The PDK used here is ASAP7 with modified .lib files: the timing, capacitance and power values were changed, while the .lef, .gds and wire RC files are unchanged. All results below are for the modified .lib, and differ from what the original PDK gives.

## config.mk

```make
export PLATFORM = asap7
export DESIGN_NAME = regfile_write_arbiter
export DESIGN_NICKNAME = d
export VERILOG_FILES = /design/src/rtl/regfile_write_arbiter.sv
export SDC_FILE = /design/constraint.sdc
export NUM_CORES = 1
export LEC_CHECK = 0
export BUFFER_PORTS_ARGS = -buffer_cell BUFx2_ASAP7_75t_R
export CAP_MARGIN = 20
export CORE_MARGIN = 1
export CORE_UTILIZATION = 45
export CORNER = WC
export DETAILED_ROUTE_END_ITERATION = 10
export PLACE_DENSITY = 0.75
export SLEW_MARGIN = 40
export SYNTH_ARGS = -nofsm -noshare
export SYNTH_HDL_FRONTEND = slang
export SYNTH_SLANG_ARGS = --single-unit
export WC_NLDM_LIB_FILES = /design/modified/asap7sc7p5t_AO_RVT_SS_nldm_211120.lib /design/modified/asap7sc7p5t_INVBUF_RVT_SS_nldm_220122.lib /design/modified/asap7sc7p5t_OA_RVT_SS_nldm_211120.lib /design/modified/asap7sc7p5t_SIMPLE_RVT_SS_nldm_211120.lib /design/modified/asap7sc7p5t_SEQ_RVT_SS_nldm_220123.lib
```

## constraint.sdc

```tcl
# times in ps, capacitances in fF
create_clock -name clk -period 530 [get_ports clk]
set_clock_uncertainty 10 [all_clocks]
set_input_delay 106 -clock clk [delete_from_list [all_inputs] [get_ports clk]]
set_output_delay 106 -clock clk [all_outputs]
set_load 1 [all_outputs]
```

## src/rtl/regfile_write_arbiter.sv

```systemverilog
// regfile_write_arbiter
//   Shares the single register-file write port between two writeback
//   requesters, A (ALU result) and B (load data), using round-robin priority.
//   The granted request is registered onto the write port one cycle later.
//   Writes to ZERO_REG complete their handshake but never raise wr_en, and
//   each one is tallied in a saturating drop counter.
//
// Ports
//   clk, reset               system clock, synchronous active-high reset
//   en                       global enable; no grants while low
//   a_valid/a_addr/a_data    requester A write request
//   a_ready                  A accepted this cycle (combinational)
//   b_valid/b_addr/b_data    requester B write request
//   b_ready                  B accepted this cycle (combinational)
//   wr_en/wr_addr/wr_data    registered register-file write port
//   wr_src                   source of the registered write (0 = A, 1 = B)
//   drop_cnt                 saturating count of discarded ZERO_REG writes
//
// State table
//   PRI_A | A wins when both requesters are valid
//   PRI_B | B wins when both requesters are valid

module regfile_write_arbiter #(
  parameter int          DATA_W   = 64,
  parameter int          ADDR_W   = 5,
  parameter int unsigned ZERO_REG = 31
) (
  input  logic              clk,
  input  logic              reset,
  input  logic              en,
  input  logic              a_valid,
  input  logic [ADDR_W-1:0] a_addr,
  input  logic [DATA_W-1:0] a_data,
  output logic              a_ready,
  input  logic              b_valid,
  input  logic [ADDR_W-1:0] b_addr,
  input  logic [DATA_W-1:0] b_data,
  output logic              b_ready,
  output logic              wr_en,
  output logic [ADDR_W-1:0] wr_addr,
  output logic [DATA_W-1:0] wr_data,
  output logic              wr_src,
  output logic [7:0]        drop_cnt
);

  typedef enum logic {PRI_A = 1'b0, PRI_B = 1'b1} pri_t;

  pri_t              state;
  pri_t              state_next;
  logic              xfer;
  logic [ADDR_W-1:0] g_addr;
  logic [DATA_W-1:0] g_data;
  logic              g_is_zero;

  always_ff @(posedge clk) begin
    if (reset) begin
      state <= PRI_A;
    end else begin
      state <= state_next;
    end
  end

  // Ready is gated by reset so a request presented during reset is held
  // off and granted once reset releases.
  always_comb begin
    a_ready    = 1'b0;
    b_ready    = 1'b0;
    state_next = state;
    if (!reset && en) begin
      if (a_valid && b_valid) begin
        if (state == PRI_A) begin
          a_ready = 1'b1;
        end else begin
          b_ready = 1'b1;
        end
      end else begin
        a_ready = a_valid;
        b_ready = b_valid;
      end
    end
    // Priority always points at the requester that was not just served.
    if (a_ready) begin
      state_next = PRI_B;
    end else if (b_ready) begin
      state_next = PRI_A;
    end
  end

  assign xfer      = a_ready | b_ready;
  assign g_addr    = b_ready ? b_addr : a_addr;
  assign g_data    = b_ready ? b_data : a_data;
  assign g_is_zero = (g_addr == ADDR_W'(ZERO_REG));

  always_ff @(posedge clk) begin
    if (reset) begin
      wr_en    <= 1'b0;
      wr_addr  <= '0;
      wr_data  <= '0;
      wr_src   <= 1'b0;
      drop_cnt <= 8'd0;
    end else begin
      wr_en <= xfer && !g_is_zero;
      // Address, data and source hold when idle; only the strobe clears.
      if (xfer) begin
        wr_addr <= g_addr;
        wr_data <= g_data;
        wr_src  <= b_ready;
      end
      if (xfer && g_is_zero && (drop_cnt != 8'hFF)) begin
        drop_cnt <= drop_cnt + 8'd1;
      end
    end
  end

endmodule

```

## asap7_excerpts/config.mk

```make
# From asap7/config.mk (excerpt)
# A value set with ?= is a default, which the design's own settings replace.
export DONT_USE_CELLS          = *x1p*_ASAP7* *xp*_ASAP7*
export DONT_USE_CELLS          += SDF* ICG*
export IO_PLACER_H             ?= M4
export IO_PLACER_V             ?= M5
export PLACE_DENSITY ?= 0.60
export MIN_ROUTING_LAYER       ?= M2
export MIN_CLK_ROUTING_LAYER   ?= M4
export MAX_ROUTING_LAYER       ?= M7
```

## asap7_excerpts/tech.lef

```lef
# From asap7/lef/asap7_tech_1x_201209.lef (excerpt)
LAYER M1
  TYPE ROUTING ;
  DIRECTION VERTICAL ;
  PITCH 0.036 ;
  WIDTH 0.018 ;
END M1
LAYER M2
  TYPE ROUTING ;
  DIRECTION HORIZONTAL ;
  WIDTH 0.018 ;
  PITCH 0.045 0.036 ;
END M2
LAYER M3
  TYPE ROUTING ;
  DIRECTION VERTICAL ;
  PITCH 0.036 ;
  WIDTH 0.018 ;
END M3
LAYER M4
  TYPE ROUTING ;
  DIRECTION HORIZONTAL ;
  PITCH 0.048 ;
  WIDTH 0.024 ;
END M4
LAYER M5
  TYPE ROUTING ;
  DIRECTION VERTICAL ;
  PITCH 0.048 ;
  WIDTH 0.024 ;
END M5
LAYER M6
  TYPE ROUTING ;
  DIRECTION HORIZONTAL ;
  PITCH 0.064 ;
  WIDTH 0.032 ;
END M6
LAYER M7
  TYPE ROUTING ;
  DIRECTION VERTICAL ;
  PITCH 0.064 ;
  WIDTH 0.032 ;
  TYPE ROUTING ;
  DIRECTION VERTICAL ;
END M7
# From asap7/lef/asap7sc7p5t_28_R_1x_220121a.lef (excerpt)
SITE asap7sc7p5t
  CLASS CORE ;
  SIZE 0.054 BY 0.270 ;
END asap7sc7p5t
```

## asap7_excerpts/setRC.tcl

```tcl
# From asap7/setRC.tcl (excerpt)
# kohm/um and fF/um, for estimates until the routed wires are extracted.
set_layer_rc -layer M2 -resistance 4.62311E-02 -capacitance 1.84542E-01
set_layer_rc -layer M3 -resistance 3.63251E-02 -capacitance 1.53955E-01
set_layer_rc -layer M4 -resistance 2.03083E-02 -capacitance 1.89434E-01
set_layer_rc -layer M5 -resistance 1.93005E-02 -capacitance 1.71593E-01
set_layer_rc -layer M6 -resistance 1.18619E-02 -capacitance 1.76146E-01
set_layer_rc -layer M7 -resistance 1.25311E-02 -capacitance 1.47030E-01
set_wire_rc -signal -resistance 3.23151E-02 -capacitance 1.73323E-01
set_wire_rc -clock -resistance 5.13971E-02 -capacitance 1.44549E-01
```

## asap7_excerpts/modified/cells.lib

```liberty
/* Modified .lib (not the original ASAP7 values) */
/* Excerpt of the modified library that the flow read. Cells: for some kinds of gate, the type with
   the most instances after synthesis of run 1. It also covers part of the worst setup path after
   synthesis of run 1. Some of that path's arcs have their delay table, with only the index points
   near the path's slews and loads. Where several tables fit an arc's edges, the slowest sets its
   delay; tables that set no delay on this path are left out. Further tables are examples, with
   their first few index points only. All files have the units and conditions of the first.
   Everything else is left out. */
/* /design/modified/asap7sc7p5t_AO_RVT_SS_nldm_211120.lib (modified) */
library (asap7sc7p5t_AO_RVT_SS_nldm_211120) {
  delay_model : table_lookup;
  capacitive_load_unit (1,ff);
  leakage_power_unit : "1pW";
  time_unit : "1ps";
  voltage_unit : "1V";
  nom_voltage : 0.63;
  lu_table_template (delay_template_7x7_x1) {
    variable_1 : input_net_transition;
    variable_2 : total_output_net_capacitance;
  }
  cell (AO21x1_ASAP7_75t_R) {
    area : 0.08748;
    leakage_power () {
      value : 1771.08;
    }
    pin (Y) {
      direction : output;
      function : "(A1 * A2) + (B)";
      timing () {
        related_pin : "B";
        timing_sense : positive_unate;
        timing_type : combinational;
        when : "(!A1 * A2)";
        cell_rise (delay_template_7x7_x1) {
          index_1 ("10, 20, 40");
          index_2 ("0.72, 1.44");
          values ( \
            "25.3483, 31.1629", \
            "29.5042, 35.3136", \
            "36.1986, 42.0905" \
          );
        }
      }
    }
    pin (A1) {
      direction : input;
      capacitance : 0.355009;
    }
    pin (A2) {
      direction : input;
      capacitance : 0.364494;
    }
    pin (B) {
      direction : input;
      capacitance : 0.365107;
    }
  }
  cell (AO21x2_ASAP7_75t_R) {
    area : 0.10206;
    pin (Y) {
      direction : output;
      function : "(A1 * A2) + (B)";
      timing () {
        related_pin : "B";
        timing_sense : positive_unate;
        timing_type : combinational;
        when : "(!A1 * A2)";
        cell_rise (delay_template_7x7_x1) {
          index_1 ("20, 40");
          index_2 ("1.44, 2.88, 5.76");
          values ( \
            "32.6585, 38.7539, 50.0883", \
            "40.4958, 46.6145, 57.9387" \
          );
        }
      }
    }
    pin (A1) {
      direction : input;
      capacitance : 0.355318;
    }
    pin (A2) {
      direction : input;
      capacitance : 0.365483;
    }
    pin (B) {
      direction : input;
      capacitance : 0.365899;
    }
  }
}
/* /design/modified/asap7sc7p5t_INVBUF_RVT_SS_nldm_220122.lib (modified) */
library (asap7sc7p5t_INVBUF_RVT_SS_nldm_211120) {
  lu_table_template (delay_template_7x7_x1) {
    variable_1 : input_net_transition;
    variable_2 : total_output_net_capacitance;
  }
  cell (BUFx2_ASAP7_75t_R) {
    area : 0.0729;
    leakage_power () {
      value : 2112.21;
    }
    pin (Y) {
      direction : output;
      function : "A";
    }
    pin (A) {
      direction : input;
      capacitance : 0.410265;
    }
  }
  cell (BUFx3_ASAP7_75t_R) {
    area : 0.08748;
    pin (Y) {
      direction : output;
      function : "A";
      timing () {
        related_pin : "A";
        timing_sense : positive_unate;
        timing_type : combinational;
        cell_rise (delay_template_7x7_x1) {
          index_1 ("5, 10, 20, 40");
          index_2 ("1.44, 2.88");
          values ( \
            "19.8833, 23.3563", \
            "21.514, 24.9722", \
            "24.9717, 28.4069", \
            "31.1407, 34.6156" \
          );
        }
      }
    }
    pin (A) {
      direction : input;
      capacitance : 0.476043;
    }
  }
  cell (BUFx6f_ASAP7_75t_R) {
    area : 0.1458;
    pin (Y) {
      direction : output;
      function : "A";
      timing () {
        related_pin : "A";
        timing_sense : positive_unate;
        timing_type : combinational;
        cell_rise (delay_template_7x7_x1) {
          index_1 ("20, 40, 80");
          index_2 ("2.88, 5.76, 11.52");
          values ( \
            "24.0031, 27.4588, 33.5893", \
            "30.065, 33.4987, 39.7175", \
            "38.6061, 42.2188, 48.526" \
          );
        }
      }
    }
    pin (A) {
      direction : input;
      capacitance : 0.906584;
    }
  }
  cell (INVx1_ASAP7_75t_R) {
    area : 0.04374;
    leakage_power () {
      value : 1584.03;
    }
    pin (Y) {
      direction : output;
      function : "!A";
      timing () {
        related_pin : "A";
        timing_sense : negative_unate;
        timing_type : combinational;
        cell_rise (delay_template_7x7_x1) {
          index_1 ("5, 10");
          index_2 ("0.72, 1.44, 2.88");
          values ( \
            "13.7117, 20.1802, 32.9526", \
            "16.1536, 22.6666, 35.4537" \
          );
        }
      }
    }
    pin (A) {
      direction : input;
      capacitance : 0.393561;
    }
  }
}
/* /design/modified/asap7sc7p5t_OA_RVT_SS_nldm_211120.lib (modified) */
library (asap7sc7p5t_OA_RVT_SS_nldm_211120) {
  lu_table_template (delay_template_7x7_x1) {
    variable_1 : input_net_transition;
    variable_2 : total_output_net_capacitance;
  }
  power_lut_template (power_template_7x7_x1) {
    variable_1 : input_transition_time;
    variable_2 : total_output_net_capacitance;
  }
  cell (OA211x2_ASAP7_75t_R) {
    area : 0.11664;
    leakage_power () {
      value : 3209.95;
    }
    pin (Y) {
      direction : output;
      function : "(A1 * B * C) + (A2 * B * C)";
      timing () {
        related_pin : "A1";
        timing_sense : positive_unate;
        timing_type : combinational;
        cell_rise (delay_template_7x7_x1) {
          index_1 ("5, 10");
          index_2 ("1.44, 2.88");
          values ( \
            "42.374, 49.6814", \
            "43.928, 51.2175" \
          );
        }
      }
      internal_power () {
        related_pin : "C";
        when : "(!A1 * A2 * B)";
        rise_power (power_template_7x7_x1) {
          index_1 ("5, 10");
          index_2 ("1.44, 2.88");
          values ( \
            "0.0793122, 0.0813907", \
            "0.0789393, 0.0810238" \
          );
        }
      }
    }
    pin (A1) {
      direction : input;
      capacitance : 0.447993;
    }
    pin (A2) {
      direction : input;
      capacitance : 0.476589;
    }
    pin (B) {
      direction : input;
      capacitance : 0.361293;
    }
    pin (C) {
      direction : input;
      capacitance : 0.371404;
    }
  }
}
/* /design/modified/asap7sc7p5t_SIMPLE_RVT_SS_nldm_211120.lib (modified) */
library (asap7sc7p5t_SIMPLE_RVT_SS_nldm_211120) {
  lu_table_template (delay_template_7x7_x1) {
    variable_1 : input_net_transition;
    variable_2 : total_output_net_capacitance;
  }
  power_lut_template (power_template_7x7_x1) {
    variable_1 : input_transition_time;
    variable_2 : total_output_net_capacitance;
  }
  cell (AND2x2_ASAP7_75t_R) {
    area : 0.08748;
    leakage_power () {
      value : 3455.44;
    }
    pin (Y) {
      direction : output;
      function : "(A * B)";
      internal_power () {
        related_pin : "B";
        rise_power (power_template_7x7_x1) {
          index_1 ("5, 10, 20");
          index_2 ("1.44, 2.88");
          values ( \
            "0.0916397, 0.0956327", \
            "0.090519, 0.0942473", \
            "0.0881753, 0.0916285" \
          );
        }
      }
    }
    pin (A) {
      direction : input;
      capacitance : 0.308772;
    }
    pin (B) {
      direction : input;
      capacitance : 0.338368;
    }
  }
  cell (AND5x1_ASAP7_75t_R) {
    area : 0.11664;
    pin (Y) {
      direction : output;
      function : "(A * B * C * D * E)";
      timing () {
        related_pin : "D";
        timing_sense : positive_unate;
        timing_type : combinational;
        cell_rise (delay_template_7x7_x1) {
          index_1 ("20, 40, 80");
          index_2 ("5.76, 11.52");
          values ( \
            "118.871, 166.464", \
            "123.425, 171.026", \
            "131.264, 178.878" \
          );
        }
      }
      timing () {
        related_pin : "E";
        timing_sense : positive_unate;
        timing_type : combinational;
        cell_rise (delay_template_7x7_x1) {
          index_1 ("20, 40");
          index_2 ("5.76, 11.52");
          values ( \
            "119.524, 167.133", \
            "123.623, 171.244" \
          );
        }
      }
    }
    pin (A) {
      direction : input;
      capacitance : 0.331907;
    }
    pin (B) {
      direction : input;
      capacitance : 0.298829;
    }
    pin (C) {
      direction : input;
      capacitance : 0.297916;
    }
    pin (D) {
      direction : input;
      capacitance : 0.297717;
    }
    pin (E) {
      direction : input;
      capacitance : 0.323951;
    }
  }
  cell (NAND3x1_ASAP7_75t_R) {
    area : 0.16038;
    leakage_power () {
      value : 2561.61;
    }
    pin (Y) {
      direction : output;
      function : "(!A) + (!B) + (!C)";
      timing () {
        related_pin : "A";
        timing_sense : negative_unate;
        timing_type : combinational;
        cell_rise (delay_template_7x7_x1) {
          index_1 ("5, 10");
          index_2 ("0.72, 1.44");
          values ( \
            "16.6878, 22.6365", \
            "18.4033, 24.2505" \
          );
        }
      }
    }
    pin (A) {
      direction : input;
      capacitance : 1.2053;
    }
    pin (B) {
      direction : input;
      capacitance : 1.17111;
    }
    pin (C) {
      direction : input;
      capacitance : 1.11928;
    }
  }
  cell (NOR2x1_ASAP7_75t_R) {
    area : 0.08748;
    leakage_power () {
      value : 3056.72;
    }
    pin (Y) {
      direction : output;
      function : "(!A * !B)";
      timing () {
        related_pin : "A";
        timing_sense : negative_unate;
        timing_type : combinational;
        cell_rise (delay_template_7x7_x1) {
          index_1 ("5, 10, 20");
          index_2 ("0.72, 1.44, 2.88");
          values ( \
            "16.3153, 21.7559, 32.5184", \
            "18.2249, 23.7058, 34.5125", \
            "21.5306, 27.0525, 37.925" \
          );
        }
      }
    }
    pin (A) {
      direction : input;
      capacitance : 0.761566;
    }
    pin (B) {
      direction : input;
      capacitance : 0.77408;
    }
  }
  cell (OR3x1_ASAP7_75t_R) {
    area : 0.08748;
    leakage_power () {
      value : 1466.12;
    }
    pin (Y) {
      direction : output;
      function : "(A) + (B) + (C)";
      timing () {
        related_pin : "A";
        timing_sense : positive_unate;
        timing_type : combinational;
        cell_rise (delay_template_7x7_x1) {
          index_1 ("5, 10, 20");
          index_2 ("0.72, 1.44, 2.88");
          values ( \
            "17.7107, 22.1975, 30.7951", \
            "19.3163, 23.8251, 32.4632", \
            "22.5183, 27.0032, 35.5431" \
          );
        }
      }
    }
    pin (A) {
      direction : input;
      capacitance : 0.384425;
    }
    pin (B) {
      direction : input;
      capacitance : 0.357632;
    }
    pin (C) {
      direction : input;
      capacitance : 0.357997;
    }
  }
}
/* /design/modified/asap7sc7p5t_SEQ_RVT_SS_nldm_220123.lib (modified) */
library (asap7sc7p5t_SEQ_RVT_SS_nldm_220123) {
  lu_table_template (delay_template_7x7) {
    variable_1 : input_net_transition;
    variable_2 : total_output_net_capacitance;
  }
  power_lut_template (passive_power_template_7x1) {
    variable_1 : input_transition_time;
  }
  cell (DFFHQNx1_ASAP7_75t_R) {
    area : 0.2916;
    leakage_power () {
      value : 5446.46;
    }
    pin (QN) {
      direction : output;
      function : "IQN";
      timing () {
        related_pin : "CLK";
        timing_sense : non_unate;
        timing_type : rising_edge;
        cell_rise (delay_template_7x7) {
          index_1 ("5, 10");
          index_2 ("0.72, 1.44, 2.88");
          values ( \
            "62.6931, 69.6466, 81.0326", \
            "64.3375, 71.2862, 82.6776" \
          );
        }
      }
    }
    pin (CLK) {
      direction : input;
      capacitance : 0.290315;
      internal_power () {
        when : "(!D * !QN)";
        fall_power (passive_power_template_7x1) {
          index_1 ("5, 10");
          values ( \
            "0.365555, 0.363851" \
          );
        }
      }
    }
    pin (D) {
      direction : input;
      capacitance : 0.341072;
    }
    ff (IQN,IQNN) {
      clocked_on : "CLK";
      next_state : "!D";
    }
  }
}
```

# results with the modified .lib
---- Yosys cells after proc, flatten, opt, wreduce, memory -nomap -nowiden ----
Cells that the tools add are included.
Widths: inputs -> output; s select.
cells by class
  add/subtract/negate cells ............... 1
  equality and inequality tests ........... 2
  muxes and demuxes ....................... 10
  bitwise logic cells ..................... 1
  reduce and logical (&&, ||, !) cells .... 8
operator list
  kind                 count
  $mux 64              1
  $add 8x1->8 const B  1
  $mux 1               8
  $ne 8x8->1 const B   1
  $eq 5x5->1 const B   1
  $logic_and 1x1->1    5
  $mux 5               1
  $logic_not 1->1      2
  $reduce_bool 2->1    1
  $or 1x1->1           1
word-level totals
  register bits ........................... 80
  input port bits ......................... 143
  output and inout port bits .............. 81
  word-level logic and storage cells ...... 28

---- Depth between registers and ports, before layout ----
Gate-level depths: netlist of run 1.
  depth in word-level cells ............... 7
  depth in mapped cells ................... 8
  mapped depth without buffers ............ 6

---- Worst setup path before layout of run 1 ----
Ideal clock, no wire load.
  path kind ............................... input-to-reg
  from .................................... input port b_addr[1]
  to ...................................... register drop_cnt[4]
  library setup time ...................... 24.5 ps
  data arrival time ....................... 428.8 ps
  required time ........................... 495.5 ps
  setup slack ............................. 66.7 ps
  stages on the path ...................... 7
  buffers on the path ..................... 2
  cells stage by stage .................... AND3x1 AND5x1 AO21x2 BUFx6f AND5x1 AO21x1 BUFx3
on the way
  word-level cells in the longest chain between the ends .. 4
RTL lines
  item                            line  RTL
  start, declared                 36    input logic [ADDR_W-1:0] b_addr,
  $mux 5                          90    assign g_addr = b_ready ? b_addr : a_addr;
  $eq 5x5->1                      92    assign g_is_zero = (g_addr == ADDR_W'(ZERO_REG));
  $logic_and 1x1->1 (2 in a row)  109   if (xfer && g_is_zero && (drop_cnt != 8'hFF)) begin
  end signal, assigned            110   drop_cnt <= drop_cnt + 8'd1;
  end, declared                   43    output logic [7:0] drop_cnt
Every way passes these cells.
A chain may end at the register's enable or synchronous reset.

---- Worst setup path in the final report of run 1 ----
  from .................................... input port reset
  to ...................................... output port a_ready
on the way
  word-level cells in the longest chain between the ends .. 3
RTL lines
  item               line  RTL
  start, declared    29    input logic reset,
  $logic_not 1->1    69    if (!reset && en) begin
  $logic_and 1x1->1  69
  $mux 1             69
  end, declared      34    output logic a_ready,
Every way passes these cells.

---- Use of the excerpt's cells after synthesis of run 1 ----
cells by type
  cell type                      count  area (µm²)
  AND2x2                         142    12.422
  BUFx2                          98     7.144
  INVx1                          83     3.630
  DFFHQNx1                       80     23.328
  OA211x2                        70     8.165
  OR3x1                          70     6.124
  BUFx3                          12     1.050
  AND5x1                         9      1.050
  NOR2x1                         9      0.787
  NAND3x1                        8      1.283
  AO21x1                         8      0.700
  BUFx6f                         3      0.437
  AO21x2                         1      0.102
  types not in the excerpt (10)  30     3.164
  total                          623    69.386

---- Cell delays on the worst setup path before layout of run 1 ----
Ideal clock, no wire load.
launch
  path kind ............................... input-to-reg
  input arrival ........................... 106.0 ps
arc by arc
  cell type  timing arc  transitions   input transition (ps)  output load (fF)  arc delay (ps)  output arrival (ps)
  AND3x1     C to Y      rise to rise  0.0                    1.44              49.0            155.0
  AND5x1     E to Y      rise to rise  37.7                   0.36              78.5            233.5
  AO21x2     B to Y      rise to rise  26.7                   1.80              36.8            270.3
  BUFx6f     A to Y      rise to rise  25.4                   8.58              32.1            302.4
  AND5x1     D to Y      rise to rise  24.5                   0.36              75.3            377.7
  AO21x1     B to Y      rise to rise  26.7                   0.48              29.8            407.5
  BUFx3      A to Y      rise to rise  17.0                   0.34              21.3            428.8
end of the path
  data arrival time ....................... 428.8 ps
  required time ........................... 495.5 ps
  setup slack ............................. 66.7 ps

# results with the modified .lib
==> results.ini, run 1 <==
[critical_path]
worst_ep_arrival_time_ps=382
rr_startpoint=state$_SDFFE_PP0P_
crit_family=buffers and inverters
critPathBufInv=4
slowest_delay_ps=72
startpoint=reset
worstPathMaxFanout=28
cp-start-kind=input port
path_class=input port to primary output
crit_path_cell_trace=BUFx2, INVx3, BUFx3, AND3x1, BUFx2
cpMostUsedCell=BUFx2_ASAP7_75t_R
crit_slowest_cell=AND3x1_ASAP7_75t_R
cp-end-kind=primary output
critPathRequiredTime_ps=414

[global_routing]
track_usage_pct=9.23
vias_in_the_first_global_route=5443
grt_max_degree=60
grt_pass1_wl_mm=2.50
gr-total-overflow=0

[final_layout]
mostFrequentLayoutCell=BUFx2_ASAP7_75t_R
areaGrowthSynthToFinish_pct=19.0
finalInstanceArea_um2=82.6
post_route_cells_drive_above_1_share_pct=62.5
postLayoutCoreUtil_pct=55.0
num-nets-final=896
num_antenna_cells=0
mostFrequentLayoutCells=BUFx2_ASAP7_75t_R, AND2x2_ASAP7_75t_R, INVx1_ASAP7_75t_R, DFFHQNx1_ASAP7_75t_R
stdcell_count=848

[yosys]
synth_cells=623
netlist-cell-type-count=23
cell_types_occupying_the_most_area_after_synthesis=DFFHQNx1_ASAP7_75t_R, AND2x2_ASAP7_75t_R, OA211x2_ASAP7_75t_R, BUFx2_ASAP7_75t_R, OR3x1_ASAP7_75t_R
post_synth_instance_area_um2=69.4
ys_ff_latch=80
synthesis.area_per_instance_um2=0.111
netlist.area_leader.share_pct=33.6
synth_warnings=1
synth.yosys.seq_area_share_pct=33.6
mappedNetlistNets=766
post-synth-top-area-cell=DFFHQNx1_ASAP7_75t_R
ys_dominant_reg_cell=DFFHQNx1_ASAP7_75t_R
postSynth.asyncResetShare_pct=0

[power_and_ir_drop]
switching_power_mw=0.0608
p_comb_share_pct=20.9
post-layout-total-power_mw=0.236
pwr-share-clk_pct=26.4
static-leakage-power_nw=1650
power.sequential.fraction_pct=52.7
vdd_ir_drop_max_mv=0.978
powerDensity_nw_per_um2=2860
power.share.switching_pct=25.8
internal_power_mw=0.174

[detailed_routing]
detailroute.wirelength.m3_um=644
drt-total-wl_mm=1.55
routed-via-count=5344
m2_length_um=581
drt-pass1-iter-count=3
final_antenna_net_count=0
drt_iter0_markers=91
drcViolationCount=0
route.m4.wl_um=221
per_cell_routed_wire_length_um=1.82
route.detailed.vias_per_inst=6.30

[cts]
number_of_buffers_created_by_cts=9
htreeDepth=3
clock_root_buffer=BUFx4_ASAP7_75t_R
clock_transition_at_the_registers_of_the_reported_paths_ps=26
hold_buffers=0
worst_skew_pair.late_latency_ps=78
clock_path_buffers=2
tritoncts_num_sinks=80
cts_tree=built

[timing]
min_period_over_period_pct=93.9
hold_viol=0
setup-tns-final_ps=0
clock.fmax_mhz=2010
report.final.setup_viol=0
timing_worst_slew_pin_value_ps=113
slew_headroom_pct=64.6
min_period_ps=498
rsz0062_at_grt=false
setup_ws_ps=32.4
final-max-slew-violation-count=0
worst_hold_slack_ps=56.5

[floorplanning]
initial_utilization_pct=46.2
io_pins=224
floorplan.die.height_um=14.4
die_area_um2=208
floorplan.die.width_um=14.4
core_area_um2=150
std_cell_rows=45

[place]
detailed_place.area_um2=80.0
post-dp-hpwl_mm=1.22
preCtsSetupSlack_ps=9.69
place.detailed.instances=829
buffer_ports.inserted=223
gp_congestion=0.576

[status]
run_status=finished clean

[hold_path]
hp-start=reset
hold_path.class=input port to register

[job]
maxCapViolCount=0

[repair_timing]
| item | CTS | global route |
|---|---|---|
| hold endpoints to repair | 0 | 0 |
| endpoints found under the setup margin | 1 | 1 |
| gates resized for setup | 1 | 1 |
| gates cloned | 0 | 0 |
| setup buffers | 1 | 0 |
[state kept, by name (all words and copies together) (netlist names)]
register and count:
wr_en 1, wr_addr 5, wr_data 64, state 1, wr_src 1, drop_cnt 8
[power by group through the flow]
stage	sequential (mW)	clock [mW]	combinational, mW
final	0.124	0.0625	0.0493
after floorplan	0.128	0	0.0359
after CTS	0.124	0.0648	0.0492
after detailed placement	0.128	0	0.0487
after global placement	0.128	0	0.0479
after global routing	0.125	0.0693	0.0532
[cell type report]
class,instances,area [um2]
fillers,839,67.7
multi-input cells,339,32.9
flip-flops and latches,80,23.3
repair buffers,239,18.1
inverters,84,3.73
well taps,90,2.62
clock buffers,13,1.71
clock inverters,3,0.219
[logic make-up (layout without fill, tap and decap cells)]
family	Yosys count	in the layout	synth area share [%]
AOI/OAI and AO/OA	85	85	14.0
and+or+nand+nor	254	254	33.4
buffers and inverters	204	339	18.9
DFF	80	80	33.6
[layer usage]
layer | vias to the layer above | part of all wire (%) | track usage, %
M1 | 2212 | - | -
M2 | 2626 | 38 | 20.0
M3 | 393 | 42 | 16.2
M4 | 113 | 14 | 4.79
M5 | 0 | 6.4 | 4.62
M6 | 0 | 0 | 0
M7 | - | 0 | 0
[worst register-to-register path: stages, from the launching register on]
cell and delay [ps]:
DFFHQNx1_ASAP7_75t_R 72, AND2x2_ASAP7_75t_R 45, OR4x1_ASAP7_75t_R 75, BUFx3_ASAP7_75t_R 70, AND2x2_ASAP7_75t_R 68, OR3x1_ASAP7_75t_R 42, OA211x2_ASAP7_75t_R 60
[cells in the mapped netlist (8+ instances only)]
cell	instances
OA211x2_ASAP7_75t_R	70
AND2x2_ASAP7_75t_R	142
AO21x1_ASAP7_75t_R	8
BUFx3_ASAP7_75t_R	12
INVx1_ASAP7_75t_R	83
BUFx2_ASAP7_75t_R	98
DFFHQNx1_ASAP7_75t_R	80
AND3x1_ASAP7_75t_R	9
NOR2x1_ASAP7_75t_R	9
AND5x1_ASAP7_75t_R	9
NAND3x1_ASAP7_75t_R	8
OR3x1_ASAP7_75t_R	70
[worst paths after layout]
kind	end	slack [ps]	cells past startpoint
max reg2reg	wr_data[25]$_SDFFE_PP0P_	81	6
max	a_ready	32	5
min	drop_cnt[7]$_SDFFE_PP0P_	57	2
min reg2reg	drop_cnt[7]$_SDFFE_PP0P_	65	1
(Power assumes the default switching activity.)
==> run 2: changes to the inputs <==
- BUFFER_PORTS_ARGS: -buffer_cell BUFx2_ASAP7_75t_R -> -buffer_cell BUFx4_ASAP7_75t_R
# results with the modified .lib
==> results.ini, run 2 (same netlist as run 1, synthesis figures left out) <==
[critical_path]
cp-end-kind=primary output
crit_path_cell_trace=AND2x2, OR4x1, INVx3, BUFx6f, BUFx4
rr_startpoint=state$_SDFFE_PP0P_
critPathRequiredTime_ps=414
path_class=register to primary output
worst_ep_arrival_time_ps=388
worst-r2r-setup-slack_ps=78
slowest_delay_ps=75
crit_slowest_cell=OR4x1_ASAP7_75t_R
cp-start-kind=register
worst-r2r-cell-count=6
worstPathMaxFanout=31
worst_r2r_endpoint=wr_data[27]$_SDFFE_PP0P_

[timing]
hold_viol=0
clock.fmax_mhz=1990
report.final.setup_viol=0
setup-tns-final_ps=0
min_period_over_period_pct=95.0
timing_worst_slew_pin_value_ps=174
min_period_ps=504
final-max-slew-violation-count=0
rsz0062_at_grt=false
setup_ws_ps=26.4
slew_headroom_pct=45.5

[floorplanning]
core_area_um2=150
floorplan.die.width_um=14.4
initial_utilization_pct=46.2
die_area_um2=208
io_pins=224
std_cell_rows=45
floorplan.die.height_um=14.4

[final_layout]
mostFrequentLayoutCell=BUFx4_ASAP7_75t_R
finalInstanceArea_um2=88.5
multiInputGateArea_um2=32.9
largest_registers=wr_data: 64 flops, drop_cnt: 8 flops, wr_addr: 5 flops
mostFrequentLayoutCells=BUFx4_ASAP7_75t_R, AND2x2_ASAP7_75t_R, INVx1_ASAP7_75t_R, DFFHQNx1_ASAP7_75t_R
layout.filler_cells=792
areaGrowthSynthToFinish_pct=27.5
num_antenna_cells=0
stdcell_count=847
post_route_cells_drive_above_1_share_pct=62.4
largest_register_ffs=64
largest_register=wr_data
num-nets-final=895
regArea_um2=23.3

[global_routing]
grt_max_degree=47
track_usage_pct=9.60
gr-total-overflow=0
grt_pass1_wl_mm=2.59
vias_in_the_first_global_route=5337

[power_and_ir_drop]
vdd_ir_drop_max_mv=0.815
powerDensity_nw_per_um2=2710
static-leakage-power_nw=1870

[detailed_routing]
drcViolationCount=0
drt-pass1-iter-count=3
routed-via-count=5535
final_antenna_net_count=0
drt-total-wl_mm=1.65
per_cell_routed_wire_length_um=1.94
drt_iter0_markers=49
route.detailed.vias_per_inst=6.53

[hold_path]
timing.hold.worst_endpoint=drop_cnt[7]$_SDFFE_PP0P_
number_of_instances_on_the_worst_hold_path=2
hp-start=reset
hold_path.class=input port to register

[cts]
clock_path_buffers=2
tritoncts_num_sinks=80
hold_buffers=0
htreeDepth=3
worst_skew_pair.late_latency_ps=79
clock_root_buffer=BUFx4_ASAP7_75t_R
cts_tree=built
number_of_buffers_created_by_cts=9
clock_transition_at_the_registers_of_the_reported_paths_ps=28

[place]
preCtsSetupSlack_ps=15.6
buffer_ports.inserted=223
gp_congestion=0.581
post-dp-hpwl_mm=1.28
detailed_place.area_um2=86.6
place.detailed.instances=830

[job]
maxCapViolCount=0

[status]
run_status=finished clean

==> run 2: cell count changes in the layout (fill, tap and decap cells not counted) <==
cell and delta:
BUFx8_ASAP7_75t_R -2, INVx3_ASAP7_75t_R -3, BUFx6f_ASAP7_75t_R +3, INVx4_ASAP7_75t_R +3, INVx1_ASAP7_75t_R +1, BUFx2_ASAP7_75t_R -223, BUFx12f_ASAP7_75t_R -3, BUFx4_ASAP7_75t_R +223
==> run 2: worst max-delay path by stage <==
stage                  startpoint                        to  slack (ps)
6_report       state$_SDFFE_PP0P_                   b_ready          26
4_1_cts        state$_SDFFE_PP0P_                   b_ready          14
3_5_place_dp              a_valid  wr_data[31]$_SDFFE_PP0P_          16
2_1_floorplan           b_addr[1]  drop_cnt[4]$_SDFFE_PP0P_          67
3_3_place_gp            b_addr[1]  drop_cnt[1]$_SDFFE_PP0P_          25
5_1_grt        state$_SDFFE_PP0P_                   b_ready           4
==> run 2: power by group <==
part	switching [mW]	total, mW	internal, mW	leakage [nW]
registers	0.00156	0.124	0.122	373
clock network	0.0362	0.0584	0.0222	37.0
logic	0.0243	0.0568	0.0310	1460
==> run 2: worst max-delay path, delay by kind of cell (launching register included) <==
kind | cells | cell delay [ps]
AND/OR/NAND/NOR | 2 | 121
flip-flops | 1 | 74
buffers and inverters | 3 | 110
==> run 2: layout make-up <==
cell class | count | area share, %
tap | 90 | 2.97
multi-input combinational | 339 | 37.2
sequential | 80 | 26.4
clock inverter | 4 | 0.346
clock buffer | 12 | 1.57
timing repair buffer | 238 | 27.3
inverter | 84 | 4.22
==> run 2: what timing repair did <==
action                     4_1_cts  5_1_grt
setup buffers                    1        0
setup endpoints to repair        1        1
resized for setup                1        1
==> run 2: metal layers <==
layer	GRT usage, %	routed length (um)
M4	5.74	255
M6	0	0
M3	16.6	684
M2	20.6	600
M7	0	0
M5	4.60	107
==> run 2: through the flow <==
stage / power [mW] / util (%) / hold WS, ps
floorplan: 0.164 / - / 60.1
global placement: 0.185 / 57.7 / 64.1
detailed placement: 0.185 / 57.7 / 64.4
CTS: 0.242 / 58.9 / 49.2
global route: 0.250 / 58.9 / 47.2
finish: 0.240 / 58.9 / 51.3
==> run 3: changes to the inputs <==
- CELL_PAD_IN_SITES_DETAIL_PLACEMENT: unset -> 1
- CELL_PAD_IN_SITES_GLOBAL_PLACEMENT: unset -> 2
- CORE_UTILIZATION: 45 -> 29
- PLACE_DENSITY: 0.75 -> unset
- PLACE_DENSITY_LB_ADDON: unset -> 0.1
# results with the modified .lib
==> results.ini, run 3 (same netlist as run 1, synthesis figures left out) <==
[critical_path]
slowest_delay_ps=93
worst_ep_arrival_time_ps=376
crit_family=simple AND/OR/NAND/NOR gates
critPathRequiredTime_ps=414
worst_r2r_endpoint=wr_data[56]$_SDFFE_PP0P_
cp-start-kind=register
startpoint=state$_SDFFE_PP0P_
crit_path_cell_trace=AND2x2, OR4x1, INVx4, BUFx4
path_class=register to primary output
worstPathMaxFanout=7
critPathBufInv=2
rr_startpoint=state$_SDFFE_PP0P_
cp.depth=4
worst-r2r-cell-count=6
cp-end-kind=primary output
crit_slowest_cell=DFFHQNx1_ASAP7_75t_R
worst-r2r-setup-slack_ps=56

[global_routing]
vias_in_the_first_global_route=5517
gr-total-overflow=0
grt_max_degree=48
track_usage_pct=7.68
grt_pass1_wl_mm=2.93

[final_layout]
mostFrequentLayoutCell=BUFx4_ASAP7_75t_R
num_antenna_cells=0
postLayoutCoreUtil_pct=38.2
finalInstanceArea_um2=88.9
post_route_cells_drive_above_1_share_pct=62.2
num-nets-final=892
largest_registers=wr_data: 64 flops, drop_cnt: 8 flops, wr_addr: 5 flops
largest_register_ffs=64
mostFrequentLayoutCells=BUFx4_ASAP7_75t_R, AND2x2_ASAP7_75t_R, INVx1_ASAP7_75t_R, DFFHQNx1_ASAP7_75t_R
areaGrowthSynthToFinish_pct=28.1
layout.filler_cells=1486
largest_register=wr_data

[detailed_routing]
final_antenna_net_count=0
routed-via-count=5481
drt-total-wl_mm=1.95
drt-pass1-iter-count=4
per_cell_routed_wire_length_um=2.25
route.detailed.vias_per_inst=6.33
drcViolationCount=0
drt_iter0_markers=65

[cts]
clock_transition_at_the_registers_of_the_reported_paths_ps=28
number_of_buffers_created_by_cts=9
cts-resized-gates=0
cts_tree=built
clock_path_buffers=2
clock_root_buffer=BUFx4_ASAP7_75t_R
hold_buffers=0
htreeDepth=3
tritoncts_num_sinks=80
cts.repair_timing.setup_buffer_count=0
worst_skew_pair.late_latency_ps=80

[hold_path]
timing.hold.worst_endpoint=drop_cnt[7]$_SDFFE_PP0P_
number_of_instances_on_the_worst_hold_path=2
hold_path.class=input port to register
hp-start=reset

[power_and_ir_drop]
static-leakage-power_nw=1870
vdd_ir_drop_max_mv=0.916
powerDensity_nw_per_um2=2700
post-layout-total-power_mw=0.240

[floorplanning]
floorplan.die.width_um=17.5
initial_utilization_pct=29.8
core_area_um2=233
floorplan.die.height_um=17.5
die_area_um2=305
std_cell_rows=56
io_pins=224

[timing]
min_period_over_period_pct=92.8
min_period_ps=492
hold_viol=0
timing_worst_slew_pin_value_ps=160
slew_headroom_pct=49.9
final-max-slew-violation-count=0
worst_hold_slack_ps=55.1
setup-tns-final_ps=0
report.final.setup_viol=0
clock.fmax_mhz=2030
rsz0062_at_grt=false

[place]
detailed_place.area_um2=87.3
buffer_ports.inserted=223
post-dp-hpwl_mm=1.46
gp_congestion=0.543

[status]
run_status=finished clean

[job]
maxCapViolCount=0

## run 3: report_power, final
part | internal [mW] | total (mW) | switching, mW | leakage, nW
clock | 0.0196 | 0.0583 | 0.0387 | 34.1
combinational | 0.0310 | 0.0574 | 0.0249 | 1460
sequential | 0.122 | 0.124 | 0.00168 | 373
total | 0.173 | 0.240 | 0.0653 | 1870
## run 3: area by class of cell
class                      instances  area [um2]  share of cell area, %
timing repair buffer             235        24.0                   27.1
clock buffer                      11        1.21                   1.36
clock inverter                     5       0.350                  0.394
tap                              112        3.27                   3.68
multi-input combinational        339        32.9                   37.0
sequential                        80        23.3                   26.3
inverter                          84        3.75                   4.22
## run 3: per-stage QoR
stage / cells / worst slack, ps
after floorplan: 623 / 66.7
after global placement: 850 / 20.2
after detailed placement: 850 / 15.4
after CTS: 866 / 31.2
after global routing: 866 / 17.8
final: 866 / 37.9
## run 3: layer usage
| metal | up-vias | track usage [%] | wire length (um) |
|---|---|---|---|
| M1 | 2204 | - | - |
| M2 | 2834 | 16.5 | 770 |
| M3 | 305 | 13.6 | 822 |
| M4 | 138 | 4.28 | 205 |
| M5 | 0 | 3.81 | 147 |
| M6 | 0 | 0 | 0 |
| M7 | - | 0 | 0 |
## run 3: worst max path at each step
stage                                     to  slack, ps
detailed placement  drop_cnt[3]$_SDFFE_PP0P_         15
finish                               b_ready         38
CTS                                  b_ready         31
floorplan           drop_cnt[4]$_SDFFE_PP0P_         67
global route                         b_ready         18
global placement    wr_data[56]$_SDFFE_PP0P_         20
